`src/rtl/mc_control_if.sv`:
```
// Control/handshake bundle between the multicycle control FSM and the datapath.
// master: control FSM side (consumes opcode/mem_ready, drives controls).
// slave : datapath/memory side.
// Signals: instruction_opcode, mem_ready, datapath write enables, memory port
// controls, mux selects, bus_error/halted/trap status and state_o debug.
interface mc_control_if #(
  parameter int unsigned OPC_W = 7
);
  logic [OPC_W-1:0] instruction_opcode;
  logic             mem_ready;
  logic             pc_write;
  logic             ir_write;
  logic             pc_write_cond;
  logic             reg_write;
  logic             memory_read;
  logic             memory_write;
  logic             lorD;
  logic             memory_to_reg;
  logic             is_immediate;
  logic [1:0]       pc_source;
  logic [1:0]       aluop;
  logic [1:0]       alu_src_a;
  logic [1:0]       alu_src_b;
  logic             bus_error;
  logic             halted;
  logic             trap;
  logic [4:0]       state_o;

  modport master (
    input  instruction_opcode, mem_ready,
    output pc_write, ir_write, pc_write_cond, reg_write,
           memory_read, memory_write, lorD, memory_to_reg, is_immediate,
           pc_source, aluop, alu_src_a, alu_src_b,
           bus_error, halted, trap, state_o
  );

  modport slave (
    output instruction_opcode, mem_ready,
    input  pc_write, ir_write, pc_write_cond, reg_write,
           memory_read, memory_write, lorD, memory_to_reg, is_immediate,
           pc_source, aluop, alu_src_a, alu_src_b,
           bus_error, halted, trap, state_o
  );
endinterface

```
`src/rtl/mc_control_fsm.sv`:
```
// Multicycle RV32I control FSM: sequences fetch/decode/execute/writeback and
// drives datapath mux selects and write enables, with a mem_ready handshake,
// stall timeout (bus_error pulse), SYSTEM halt and optional illegal-opcode trap.
// Ports: clk, rst_n (async, active-low), bus (mc_control_if.master).
// Optional feature macro: MC_CTRL_TRAP_EN (ILLEGAL and timeouts go to TRAP).
// Controls decode from state (plus mem_ready in memory states); bus_error is
// registered. state_o encoding: FETCH=0 DECODE=1 MEMADR=2 MEMREAD=3 MEMWB=4
// MEMWRITE=5 EXECR=6 EXECI=7 JAL=8 JALR_ADDR=9 JALR=10 BRANCH=11 AUIPC=12
// LUI=13 ALUWB=14 HALT=15 ILLEGAL=16 TRAP=17.
module mc_control_fsm #(
  parameter int unsigned TIMEOUT_W = 8,
  parameter int unsigned TIMEOUT   = 200,
  parameter int unsigned OPC_W     = 7
) (
  input  logic         clk,
  input  logic         rst_n,
  mc_control_if.master bus
);

  localparam logic [4:0] FETCH     = 5'd0;
  localparam logic [4:0] DECODE    = 5'd1;
  localparam logic [4:0] MEMADR    = 5'd2;
  localparam logic [4:0] MEMREAD   = 5'd3;
  localparam logic [4:0] MEMWB     = 5'd4;
  localparam logic [4:0] MEMWRITE  = 5'd5;
  localparam logic [4:0] EXECR     = 5'd6;
  localparam logic [4:0] EXECI     = 5'd7;
  localparam logic [4:0] JAL       = 5'd8;
  localparam logic [4:0] JALR_ADDR = 5'd9;
  localparam logic [4:0] JALR      = 5'd10;
  localparam logic [4:0] BRANCH    = 5'd11;
  localparam logic [4:0] AUIPC     = 5'd12;
  localparam logic [4:0] LUI       = 5'd13;
  localparam logic [4:0] ALUWB     = 5'd14;
  localparam logic [4:0] HALT      = 5'd15;
  localparam logic [4:0] ILLEGAL   = 5'd16;
`ifdef MC_CTRL_TRAP_EN
  localparam logic [4:0] TRAP      = 5'd17;
  localparam logic [4:0] ABORT_TO  = TRAP;
  localparam logic [4:0] ILL_TO    = TRAP;
`else
  localparam logic [4:0] ABORT_TO  = FETCH;
  localparam logic [4:0] ILL_TO    = FETCH;
`endif

  localparam logic [OPC_W-1:0] OP_LW     = OPC_W'(7'b0000011);
  localparam logic [OPC_W-1:0] OP_SW     = OPC_W'(7'b0100011);
  localparam logic [OPC_W-1:0] OP_R      = OPC_W'(7'b0110011);
  localparam logic [OPC_W-1:0] OP_I      = OPC_W'(7'b0010011);
  localparam logic [OPC_W-1:0] OP_JAL    = OPC_W'(7'b1101111);
  localparam logic [OPC_W-1:0] OP_JALR   = OPC_W'(7'b1100111);
  localparam logic [OPC_W-1:0] OP_BRANCH = OPC_W'(7'b1100011);
  localparam logic [OPC_W-1:0] OP_AUIPC  = OPC_W'(7'b0010111);
  localparam logic [OPC_W-1:0] OP_LUI    = OPC_W'(7'b0110111);
  localparam logic [OPC_W-1:0] OP_SYSTEM = OPC_W'(7'b1110011);

  localparam logic [TIMEOUT_W-1:0] WAIT_LAST = TIMEOUT_W'(TIMEOUT - 1);

  logic [4:0]           state_q, state_d;
  logic [TIMEOUT_W-1:0] wait_q, wait_d;
  logic                 bus_error_q;
  logic                 timeout_c;
  logic                 mem_state_c;
  logic [OPC_W-1:0]     opc_c;

  assign opc_c = bus.instruction_opcode;

  // State, stall counter and registered bus_error.
  always_ff @(posedge clk or negedge rst_n) begin
    if (!rst_n) begin
      state_q     <= FETCH;
      wait_q      <= '0;
      bus_error_q <= 1'b0;
    end else begin
      state_q     <= state_d;
      wait_q      <= wait_d;
      bus_error_q <= timeout_c;
    end
  end

  // Next state: stalls hold the state until mem_ready or timeout.
  always_comb begin
    state_d     = state_q;
    wait_d      = '0;
    timeout_c   = 1'b0;
    mem_state_c = (state_q == FETCH) || (state_q == MEMREAD) || (state_q == MEMWRITE);
    if (mem_state_c && !bus.mem_ready) begin
      // Timeout fires on the TIMEOUT-th stalled cycle; a ready cycle always wins.
      if ((TIMEOUT != 0) && (wait_q == WAIT_LAST)) begin
        timeout_c = 1'b1;
        state_d   = ABORT_TO;
      end else begin
        wait_d = wait_q + TIMEOUT_W'(1);
      end
    end else begin
      case (state_q)
        FETCH:  state_d = DECODE;
        DECODE: begin
          if ((opc_c == OP_LW) || (opc_c == OP_SW)) state_d = MEMADR;
          else if (opc_c == OP_R)      state_d = EXECR;
          else if (opc_c == OP_I)      state_d = EXECI;
          else if (opc_c == OP_JAL)    state_d = JAL;
          else if (opc_c == OP_JALR)   state_d = JALR_ADDR;
          else if (opc_c == OP_BRANCH) state_d = BRANCH;
          else if (opc_c == OP_AUIPC)  state_d = AUIPC;
          else if (opc_c == OP_LUI)    state_d = LUI;
          else if (opc_c == OP_SYSTEM) state_d = HALT;
          else                         state_d = ILLEGAL;
        end
        MEMADR:    state_d = (opc_c == OP_SW) ? MEMWRITE : MEMREAD;
        MEMREAD:   state_d = MEMWB;
        MEMWB:     state_d = FETCH;
        MEMWRITE:  state_d = FETCH;
        EXECR:     state_d = ALUWB;
        EXECI:     state_d = ALUWB;
        JAL:       state_d = ALUWB;
        JALR_ADDR: state_d = JALR;
        JALR:      state_d = ALUWB;
        BRANCH:    state_d = FETCH;
        AUIPC:     state_d = ALUWB;
        LUI:       state_d = ALUWB;
        ALUWB:     state_d = FETCH;
        HALT:      state_d = HALT;
        ILLEGAL:   state_d = ILL_TO;
`ifdef MC_CTRL_TRAP_EN
        TRAP:      state_d = FETCH;
`endif
        default:   state_d = FETCH;
      endcase
    end
  end

  // Control decode; everything but state_o is forced low while in reset.
  always_comb begin
    bus.pc_write      = 1'b0;
    bus.ir_write      = 1'b0;
    bus.pc_write_cond = 1'b0;
    bus.reg_write     = 1'b0;
    bus.memory_read   = 1'b0;
    bus.memory_write  = 1'b0;
    bus.lorD          = 1'b0;
    bus.memory_to_reg = 1'b0;
    bus.is_immediate  = 1'b0;
    bus.pc_source     = 2'b00;
    bus.aluop         = 2'b00;
    bus.alu_src_a     = 2'b00;
    bus.alu_src_b     = 2'b00;
    bus.halted        = 1'b0;
    bus.trap          = 1'b0;
    case (state_q)
      FETCH: begin
        bus.memory_read = 1'b1;
        bus.alu_src_b   = 2'b01;
        bus.ir_write    = bus.mem_ready;
        bus.pc_write    = bus.mem_ready;
      end
      DECODE:    begin bus.alu_src_a = 2'b10; bus.alu_src_b = 2'b10; end
      MEMADR:    begin bus.alu_src_a = 2'b01; bus.alu_src_b = 2'b10; end
      MEMREAD:   begin bus.memory_read = 1'b1; bus.lorD = 1'b1; end
      MEMWB:     begin bus.reg_write = 1'b1; bus.memory_to_reg = 1'b1; end
      MEMWRITE:  begin bus.memory_write = 1'b1; bus.lorD = 1'b1; end
      EXECR: begin
        bus.alu_src_a = 2'b01;
        bus.alu_src_b = 2'b00;
        bus.aluop     = 2'b10;
      end
      EXECI: begin
        bus.alu_src_a    = 2'b01;
        bus.alu_src_b    = 2'b10;
        bus.aluop        = 2'b10;
        bus.is_immediate = 1'b1;
      end
      JAL, JALR: begin
        bus.alu_src_a = 2'b10;
        bus.alu_src_b = 2'b01;
        bus.pc_write  = 1'b1;
        bus.pc_source = 2'b01;
      end
      JALR_ADDR: begin bus.alu_src_a = 2'b01; bus.alu_src_b = 2'b10; end
      BRANCH: begin
        bus.alu_src_a     = 2'b01;
        bus.alu_src_b     = 2'b00;
        bus.aluop         = 2'b01;
        bus.pc_write_cond = 1'b1;
        bus.pc_source     = 2'b01;
      end
      AUIPC:     begin bus.alu_src_a = 2'b10; bus.alu_src_b = 2'b10; end
      LUI:       begin bus.alu_src_a = 2'b11; bus.alu_src_b = 2'b10; end
      ALUWB:     bus.reg_write = 1'b1;
      HALT:      bus.halted = 1'b1;
`ifdef MC_CTRL_TRAP_EN
      TRAP: begin
        bus.trap      = 1'b1;
        bus.pc_write  = 1'b1;
        bus.pc_source = 2'b10;
      end
`endif
      default: ;
    endcase
    if (!rst_n) begin
      bus.pc_write      = 1'b0;
      bus.ir_write      = 1'b0;
      bus.pc_write_cond = 1'b0;
      bus.reg_write     = 1'b0;
      bus.memory_read   = 1'b0;
      bus.memory_write  = 1'b0;
      bus.lorD          = 1'b0;
      bus.memory_to_reg = 1'b0;
      bus.is_immediate  = 1'b0;
      bus.pc_source     = 2'b00;
      bus.aluop         = 2'b00;
      bus.alu_src_a     = 2'b00;
      bus.alu_src_b     = 2'b00;
      bus.halted        = 1'b0;
      bus.trap          = 1'b0;
    end
  end

  assign bus.bus_error = bus_error_q;
  assign bus.state_o   = state_q;

endmodule

```
`src/flat_wrapper.sv`:
```
// flat-port wrapper written by rule: the top's interface ports become plain ports
module mc_control_fsm_flat 
#(
  parameter int unsigned TIMEOUT_W = 8,
  parameter int unsigned TIMEOUT   = 200,
  parameter int unsigned OPC_W     = 7
)
  (clk, rst_n, bus_instruction_opcode, bus_mem_ready, bus_pc_write, bus_ir_write, bus_pc_write_cond, bus_reg_write, bus_memory_read, bus_memory_write, bus_lorD, bus_memory_to_reg, bus_is_immediate, bus_pc_source, bus_aluop, bus_alu_src_a, bus_alu_src_b, bus_bus_error, bus_halted, bus_trap, bus_state_o);
  mc_control_if #(.OPC_W(OPC_W)) bus_i ();
  input  logic clk;
  input  logic rst_n;
  input wire logic [$bits(bus_i.instruction_opcode)-1:0] bus_instruction_opcode;
  input wire logic [$bits(bus_i.mem_ready)-1:0] bus_mem_ready;
  output wire logic [$bits(bus_i.pc_write)-1:0] bus_pc_write;
  output wire logic [$bits(bus_i.ir_write)-1:0] bus_ir_write;
  output wire logic [$bits(bus_i.pc_write_cond)-1:0] bus_pc_write_cond;
  output wire logic [$bits(bus_i.reg_write)-1:0] bus_reg_write;
  output wire logic [$bits(bus_i.memory_read)-1:0] bus_memory_read;
  output wire logic [$bits(bus_i.memory_write)-1:0] bus_memory_write;
  output wire logic [$bits(bus_i.lorD)-1:0] bus_lorD;
  output wire logic [$bits(bus_i.memory_to_reg)-1:0] bus_memory_to_reg;
  output wire logic [$bits(bus_i.is_immediate)-1:0] bus_is_immediate;
  output wire logic [$bits(bus_i.pc_source)-1:0] bus_pc_source;
  output wire logic [$bits(bus_i.aluop)-1:0] bus_aluop;
  output wire logic [$bits(bus_i.alu_src_a)-1:0] bus_alu_src_a;
  output wire logic [$bits(bus_i.alu_src_b)-1:0] bus_alu_src_b;
  output wire logic [$bits(bus_i.bus_error)-1:0] bus_bus_error;
  output wire logic [$bits(bus_i.halted)-1:0] bus_halted;
  output wire logic [$bits(bus_i.trap)-1:0] bus_trap;
  output wire logic [$bits(bus_i.state_o)-1:0] bus_state_o;
  assign bus_i.instruction_opcode = bus_instruction_opcode;
  assign bus_i.mem_ready = bus_mem_ready;
  assign bus_pc_write = bus_i.pc_write;
  assign bus_ir_write = bus_i.ir_write;
  assign bus_pc_write_cond = bus_i.pc_write_cond;
  assign bus_reg_write = bus_i.reg_write;
  assign bus_memory_read = bus_i.memory_read;
  assign bus_memory_write = bus_i.memory_write;
  assign bus_lorD = bus_i.lorD;
  assign bus_memory_to_reg = bus_i.memory_to_reg;
  assign bus_is_immediate = bus_i.is_immediate;
  assign bus_pc_source = bus_i.pc_source;
  assign bus_aluop = bus_i.aluop;
  assign bus_alu_src_a = bus_i.alu_src_a;
  assign bus_alu_src_b = bus_i.alu_src_b;
  assign bus_bus_error = bus_i.bus_error;
  assign bus_halted = bus_i.halted;
  assign bus_trap = bus_i.trap;
  assign bus_state_o = bus_i.state_o;
  mc_control_fsm #(.TIMEOUT_W(TIMEOUT_W), .TIMEOUT(TIMEOUT), .OPC_W(OPC_W)) u_core (.clk(clk), .rst_n(rst_n), .bus(bus_i));
endmodule
```
`config.mk`:
```
export PLATFORM = ihp-sg13g2
export DESIGN_NAME = mc_control_fsm_flat
export DESIGN_NICKNAME = d
export VERILOG_FILES = /design/src/rtl/mc_control_if.sv /design/src/rtl/mc_control_fsm.sv /design/src/flat_wrapper.sv
export SDC_FILE = /design/constraint.sdc
export NUM_CORES = 1
export LEC_CHECK = 0
export BUFFER_PORTS_ARGS = -buffer_cell sg13g2_buf_2
export CORE_MARGIN = 20
export CORE_UTILIZATION = 44
export DETAILED_ROUTE_END_ITERATION = 12
export PLACE_DENSITY = 0.77
export SETUP_SLACK_MARGIN = 0.3
export SYNTH_ARGS = -nofsm -noshare
export SYNTH_HDL_FRONTEND = slang
export SYNTH_SLANG_ARGS = --single-unit
```
`constraint.sdc`:
```
create_clock -name clk -period 1.4 [get_ports clk]
set_input_delay 0.07 -clock clk [delete_from_list [all_inputs] [get_ports clk]]
set_output_delay 0.07 -clock clk [all_outputs]
set_load 0.01 [all_outputs]
```
Word-level counts from Yosys, hierarchy flattened
Cells that the tools add are included.

Bits of input ports: 10. Bits in registers: 14. Logic and storage cells: 93. Output and inout port bits: 25.

Equal/unequal tests: 27. Muxes and demuxes: 45. Reduce and logical (&&, ||, !) cells: 17. Add/subtract/negate cells: 1.

Operators by type and width (number): $mux W5 (11); $eq A5 B4 Y1 const B (8); $pmux W5 S7 (1); $eq A7 B7 Y1 const B (4); $mux W1 (23); $eq A7 B6 Y1 const B (3); $eq A5 B3 Y1 const B (4); $mux W8 (2); $eq A7 B5 Y1 const B (2); $reduce_or A6 Y1 (2); $eq A5 B2 Y1 const B (2); $reduce_or A2 Y1 (5); $add A8 B1 Y8 const B (1); $eq A8 B8 Y1 const B (1); $pmux W2 S2 (2); $eq A7 B2 Y1 const B (1); $mux W2 (3); $pmux W2 S3 (1); $reduce_or A3 Y1 (2); $eq A5 B1 Y1 const B (1); $logic_not A5 Y1 (1); $reduce_or A5 Y1 (1); $reduce_or A4 Y1 (1); $logic_or A1 B1 Y1 (3); 5 further kinds (5).

Depth between registers and ports, before layout
Gate-level depths: netlist (run 1).

Word-level depth: 12. Gate-level depth with buffers: 7. Depth with buffers taken out: 5.

Least setup slack after synthesis (run 1)
Ideal clock, no wire load.

Kind: flip-flop to flip-flop. From: register u_core.state_q[2] (netlist: u_core.bus.state_o[2]). To: register u_core.state_q[1] (netlist: u_core.bus.state_o[1]). Cell stages (with the launch flop): 7. Period minus slack after synthesis: 1.031 ns. Required time: 1.282 ns. Arrival: 0.913 ns. Library setup time: 0.118 ns. Path slack: 0.369 ns. Buffers on the path: 1. Cell sequence: dfrbpq_1 buf_8 xor2_1 a21oi_1 or4_1 nand2b_2 mux2_1.

Cells in the longest elaborated chain, start to end: 5. Elaborated cells on any way between the ends: 20. Classes of those cells: eq/ne: 13; mux: 2; reduce/logical: 5.

Ends and longest elaborated chain: start, declared (line mc_control_fsm.sv:59) `logic [4:0] state_q, state_d;`; start signal, assigned (line mc_control_fsm.sv:75) `state_q <= state_d;`; branches (longest 5 deep; another with $pmux W5 S7).

Parallel ways; which one is timed is not known. A chain may end at the register's enable or synchronous reset.

Worst setup path in the final report (run 1)
From: register u_core.state_q[2] (netlist: u_core.bus.state_o[2]). To: output bus_alu_src_b[1].

Cells in the longest elaborated chain, start to end: 4. Elaborated cells on any way between the ends: 13. Classes of those cells: eq/ne: 8; mux: 2; reduce/logical: 3.

Ends and longest elaborated chain: $eq A5 B3 Y1 (tied with other cells) (line mc_control_fsm.sv:150) `case (state_q)`; $reduce_or A6 Y1 (no source line) / $reduce_or A3 Y1 (equally long branches); $pmux W2 S2 * (line mc_control_fsm.sv:150); $mux W2 * (line mc_control_fsm.sv:200) `if (!rst_n) begin`; end, declared (line flat_wrapper.sv:26) `output wire logic [$bits(bus_i.alu_src_b)-1:0] bus_alu_src_b;`.

Every way passes the cells marked *; elsewhere a longest branch is shown, timed or not.

==> metrics.md, run 1 <==
| Metric | Value |
|---|---|
| Routed wl Metal4 | `around 440 um` |
| Die X | `107.9 um` |
| DRC | `0` |
| Sw frac | `38.95%` |
| Top Ports | `35` |
| Worst path bufs/invs | `3` |
| Commonest non-fill, non-tap cell in the layout | `buf_2` |
| Initial DRC Count | `114` |
| Flop pwr share | `37.0%` |
| CTS tree | `done` |
| CP Class | `reg2out` |
| # diodes | `0` |
| CTS H-tree depth | `1` |
| Nets | `222` |
| Tap Cells | `0` |
| Core Rows | `17` |
| Setup Viol. Count Final | `0` |
| Area delta synth->final | `27.28%` |
| Power share of the clock group | `6.1%` |
| CP max stage cell | `dfrbpq_2` |
| CTS max path bufs | `2` |
| Placer Congestion | `between 0.5 and 0.6` |
| Crit-path cells | `buf_4, nor3_2, buf_1, a22oi_1, a21oi_1, buf_2` |
| Reg clk slew, reported paths | `approximately 90 ps` |
| Metal3 WL post-DR | `1.845 mm` |
| #FFs+latches synth | `14` |
| Final period util | `82.67%` |
| Fin Setup TNS | `0 ps` |
| Post-synthesis sequential area ratio | `roughly a third` |
| Class of the tightest hold or removal check | `in2reg` |
| Worst EP arrival | `around 1100 ps` |
| First drt pass iteration count | `4` |
| Share of cells above drive strength 1 | `about 34%` |
| Highest clock rate | `between 800 and 900 MHz` |
| Crit-path max FO | `7` |
| Mapped Avg Cell Area | `13.09 um^2` |
| Slew Viols, Final | `0` |
| Die H | `~110 um` |
| Cell Int Power | `around 1.2 mW` |
| Routed Wire Length | `approximately 5.3 mm` |
| Num CTS Buffers | `3` |
| Comb power frac | `a little under three fifths` |
| Critical path's top delay family | `buffers and inverters` |
| GRT Overall Usage | `under 10%` |
| Slew at the pin closest to its max-slew limit | `around 230 ps` |
| Distinct cells, synth | `32` |
| Root Driver | `buf_2` |
| Port Buffer Count | `32` |
| Max-fanout violation count | `0` |
| Core box area | `4349 um^2` |
| Gate Count Post-Synth | `approximately 160` |
| HPWL Detailed | `3.800 mm` |
| Vias in the first global route | `approximately 1,200` |
| Min cycle time layout | `1157 ps` |
| Routed Antenna Nets | `0` |
| Synth warn | `1` |
| Mean routed wirelength per cell | `roughly 25 um` |
| Final Hold Fails | `0` |
| Lkg Pwr | `approximately 120 nW` |
| Status | `finished, final reports clean` |
| Initial antenna violation count | `0` |
| Slew HR | `between 90% and 100%` |
| Total number of vias | `between 1,000 and 1,500` |
| Post-Syn Area | `slightly above 2000 um^2` |
| Most frequent cells in the layout | `buf_2, nor2_1, buf_1` |
| MaxCap Viol Count | `0` |
| DRT Metal2 WL | `slightly below 3 mm` |
| CP Capture Type | `output port` |
| Post-route total power | `2.029 mW` |
| CP Launch Type | `register` |
| Largest net degree at the start of global routing | `9` |
| Clk sinks | `14` |
| GR Overflow Total | `0` |
| NetSw | `0.7902 mW` |
| Die footprint | `about 12,000 um^2` |
| Fillers | `252` |
| Clock Latency Late Sink | `approximately 180 ps` |
| Vias per inst | `6.086` |
| CP peak stage delay | `250 ps` |
| RSZ-0062 raised after global routing | `yes` |
| Critical Path RT | `1330 ps` |
| Initial Util | `a little under half` |
| First-pass GRT wire length | `around 7.7 mm` |
| Skew final | `roughly 12 ps` |
| Peak supply drop | `around 10 mV` |
| Pwr Density | `slightly below 800 nW/um^2` |
==> sequential cells by signal, indices dropped and copies added, names as in the netlist <==
register	count
u_core.wait_q	8
u_core.bus.state_o	5
u_core.bus.bus_error	1
==> per-stage QoR <==
stage	setup slack (ps)	hold slack, ps	cell area (um^2)	instances	utilization [%]
finish	242.7	158.6	2582	210	59.37
CTS	295.6	151.3	2435	200	55.99
global placement	289.7	289.3	2292	189	52.69
detailed placement	239.0	300.1	2292	189	52.69
global route	196.4	184.9	2582	210	59.37
floorplan	369.0	167.0	2036	156	-
==> path summary, 6_finish.rpt <==
path	slack, ps	endpoint	start	depth (start not counted)
min reg2reg	330	u_core.wait_q[0]	u_core.wait_q[0]	1
min in group asynchronous	320	u_core.bus.state_o[0]	rst_n	2
max reg2reg	270	u_core.bus.state_o[1]	u_core.bus.state_o[2]	5
max in group asynchronous	780	u_core.wait_q[1]	rst_n	3
max	240	bus_alu_src_b[1]	u_core.bus.state_o[2]	6
min	160	u_core.bus.state_o[4]	bus_instruction_opcode[1]	4
==> cell type report <==
cell class              instances  area (um^2)  area share [%]
multi-input cells             122         1236           47.86
flip-flops and latches         14        694.9           26.91
repair buffers                 62        566.1           21.93
inverters                       7        43.55           1.687
clock buffers                   3        27.22           1.054
tie cells                       2        14.52          0.5622
==> metal layers <==
| layer | track usage [%] | up-vias | part of all wire (%) |
|---|---|---|---|
| Metal1 | - | 642 | - |
| Metal2 | 17.26 | 562 | 57 |
| Metal5 | 0 | - | 0 |
| Metal4 | 0.3864 | 0 | 8.4 |
| Metal3 | 7.675 | 74 | 35 |
==> logic make-up (layout without fill, tap and decap cells) <==
family,count (synthesis),in the layout,synth area share [%]
AOI/OAI and AO/OA,29,29,13.86
DFF,14,14,33.81
and+or+nand+nor,82,82,35.87
buffers and inverters,18,72,7.872
other,1,2,0.3578
xor gates and xnor gates,9,9,6.440
muxes,2,2,1.789
==> repair_timing <==
item,in CTS,in global routing
hold buffers,0,0
resized for setup,18,17
endpoints found under the setup margin,25,22
setup buffers,8,10
pin swaps,4,15
==> power by group through the flow <==
stage	registers (mW)	logic (mW)	clock network, mW
6_report	0.752	1.15	0.123
5_1_grt	0.757	1.24	0.143
4_1_cts	0.748	0.967	0.125
3_5_place_dp	0.756	0.864	0
3_3_place_gp	0.751	0.821	0
2_1_floorplan	0.734	0.641	0
==> cells in the mapped netlist, drive strengths merged <==
cell type | n | area, um^2
nand4 | 1 | 10.89
nand3 | 5 | 45.36
a22oi | 3 | 32.55
nor3 | 13 | 132.5
nand2b | 8 | 78.02
or4 | 1 | 14.52
buf | 11 | 121.6
nand2 | 12 | 90.72
a21o | 2 | 25.40
nor2b | 8 | 72.58
a21oi | 14 | 127.0
inv | 7 | 38.10
dfrbpq | 14 | 685.8
and2 | 2 | 18.14
o21ai | 9 | 81.65
tielo | 1 | 7.258
nor4 | 3 | 32.66
nor2 | 23 | 166.9
a221oi | 1 | 14.52
xnor2 | 3 | 43.55
and3 | 2 | 25.40
or2 | 3 | 27.22
mux2 | 2 | 36.29
xor2 | 6 | 87.09
nand3b | 1 | 12.70
==> worst reg2reg max path: stages, from the launching register on <==
cell	delay [ps]
dfrbpq_2	260
xor2_1	170
a21oi_1	90
or4_1	200
nand2b_2	150
mux2_1	150
Power figures use the tool's default switching activity.
==> run 2, diff against run 1 <==
==> constraint.sdc (replaced) <==
create_clock -name clk -period 1.1 [get_ports clk]
set_input_delay 0.055 -clock clk [delete_from_list [all_inputs] [get_ports clk]]
set_output_delay 0.055 -clock clk [all_outputs]
set_load 0.01 [all_outputs]
==> metrics.md, run 2 (synthesized netlist as in run 1, its figures left out) <==
| Metric | Value |
|---|---|
| Status | `finished with violations` |
| Violated checks | `negative setup slack` |
| Share of cells above drive strength 1 | `approximately 44%` |
| Num CTS Buffers | `3` |
| Highest clock rate | `a little over 900 MHz` |
| Die footprint | `around 12,000 um^2` |
| Tap Cells | `0` |
| Metal3 WL post-DR | `roughly 2.1 mm` |
| Placer Congestion | `0.5010` |
| Clock Latency Late Sink | `roughly 180 ps` |
| Initial antenna violation count | `0` |
| Vias in the first global route | `around 1,300` |
| Biggest register | `u_core.wait_q` |
| CP peak stage delay | `approximately 250 ps` |
| Levels on crit path | `6` |
| Worst path bufs/invs | `1` |
| DP Worst Slack | `54.76 ps` |
| CTS max path bufs | `2` |
| Core box area | `~4300 um^2` |
| Worst reg-to-reg path cell count | `6` |
| Routed wl Metal4 | `between 400 and 500 um` |
| Critical path's top delay family | `simple AND/OR/NAND/NOR gates` |
| Root Driver | `buf_2` |
| Area delta synth->final | `51.61%` |
| Max-fanout violation count | `0` |
| Hold Slack | `a little under 100 ps` |
| Lkg Pwr | `108.9 nW` |
| Crit-path max FO | `6` |
| Most frequent cells in the layout | `buf_2, buf_1, nor2_1` |
| Routed Antenna Nets | `0` |
| Slew Viols, Final | `0` |
| HPWL Detailed | `3.687 mm` |
| Skew final | `roughly 4.0 ps` |
| Largest net degree at the start of global routing | `9` |
| Fin Setup TNS | `-4.866 ps` |
| Highest routed layer | `Metal4` |
| MaxCap Viol Count | `0` |
| Port Buffer Count | `32` |
| Clk sinks | `14` |
| Post-placement cell count | `approximately 190` |
| Setup slack, reg-to-reg | `-2 ps` |
| First drt pass iteration count | `4` |
| Peak supply drop | `~7 mV` |
| Largest register FFs | `8` |
| Class of the tightest hold or removal check | `in2async` |
| Core Rows | `17` |
| First-pass GRT wire length | `between 8 and 9 mm` |
| Reg clk slew, reported paths | `approximately 80 ps` |
| GR Overflow Total | `0` |
| Hold_buf cts | `0` |
| Vias per inst | `just over 6` |
| CP Class | `reg2reg` |
| Critical Path RT | `1160 ps` |
| Crit-path cells | `xor2_1, a21oi_1, or4_1, nand2b_2, buf_4, nor2_1` |
| Slew at the pin closest to its max-slew limit | `approximately 220 ps` |
| Die H | `roughly 110 um` |
| Reg2reg start | `u_core.bus.state_o[2]` |
| DRC | `0` |
| CP Launch Type | `register` |
| CP Capture Type | `register` |
| Slew HR | `between 90% and 100%` |
| Total number of vias | `roughly 1,400` |
| GRT Overall Usage | `6.749%` |
| Worst EP arrival | `about 1200 ps` |
| Routed Wire Length | `6.005 mm` |
| Initial DRC Count | `116` |
| Initial Util | `between 40% and 50%` |
| Pwr Density | `between 1000 and 1500 nW/um^2` |
| Post-route total power | `about 3.3 mW` |
| CTS H-tree depth | `1` |
| DRT Metal2 WL | `around 3.5 mm` |
| RSZ-0062 raised after global routing | `yes` |
| Final Hold Fails | `0` |
| Fillers | `between 150 and 200` |
| Non-Filler Instances | `roughly 240` |
| # diodes | `0` |
| Mean routed wirelength per cell | `approximately 25 um` |
| Die X | `~110 um` |
| Top Ports | `35` |
| Reg2reg end | `u_core.wait_q[6]` |
| Setup Viol. Count Final | `3` |
| Nets | `roughly 250` |
| Commonest non-fill, non-tap cell in the layout | `buf_2` |
| Crit path launch | `u_core.bus.state_o[2]` |
| CTS tree | `done` |
| Final setup margin | `-1.879 ps` |
| Final period util | `100.2%` |
| CP max stage cell | `dfrbpq_2` |
| Min cycle time layout | `1102 ps` |
[run 2: cell count changes in the layout (fill, tap and decap cells not counted), sizes merged]
cell,delta
buf,+27
[run 2: area by class of cell]
| type | instances | area (um^2) | area share, % |
|---|---|---|---|
| multi-input cells | 122 | 1319 | 42.89 |
| tie cells | 2 | 14.52 | 0.4720 |
| inverters | 7 | 47.17 | 1.534 |
| flip-flops and latches | 14 | 694.9 | 22.60 |
| repair buffers | 88 | 965.3 | 31.39 |
| clock buffers | 4 | 34.47 | 1.121 |
[run 2: timing repair]
item | in CTS | in global routing
setup endpoints to repair | 33 | 31
endpoints found under the hold margin | 0 | 0
pin swaps | 14 | 12
setup buffers | 30 | 11
resized for setup | 47 | 26
[run 2: how the worst max path moves through the flow]
stage / to / slack [ps]
after floorplan: u_core.bus.state_o[1] / 100
after global placement: u_core.bus.state_o[2] / 70
after detailed placement: u_core.bus.state_o[2] / 50
after CTS: bus_alu_src_a[1] / 80
after global routing: u_core.wait_q[3] / -50
final: u_core.wait_q[6] / -2
[run 2: where the power goes]
group          total, mW  internal (mW)  switching, mW
Sequential         0.954          0.854          0.101
Combinational       2.14           1.13           1.01
Clock              0.168         0.0651          0.103
Total               3.26           2.05           1.22
[run 2: worst register-to-register path: cells and delay by family, from the launching register on]
family / cells / stage delay (ps)
buffers and inverters: 1 / 100
XOR/XNOR: 1 / 140
AO/OA/AOI/OAI: 1 / 80
flip-flops: 1 / 250
AND/OR/NAND/NOR: 3 / 420
[run 2: routing by layer]
metal   vias up  global-route usage (%)
Metal1      693                       -
Metal2      672                   20.27
Metal3       68                   7.837
Metal4        0                  0.6011
Metal5        -                       0
[run 2: stage by stage]
step	area (um^2)	utilization, %
6_report	3075	70.71
5_1_grt	3075	70.71
4_1_cts	2847	65.46
3_5_place_dp	2350	54.03
3_3_place_gp	2350	54.03
2_1_floorplan	2090	-
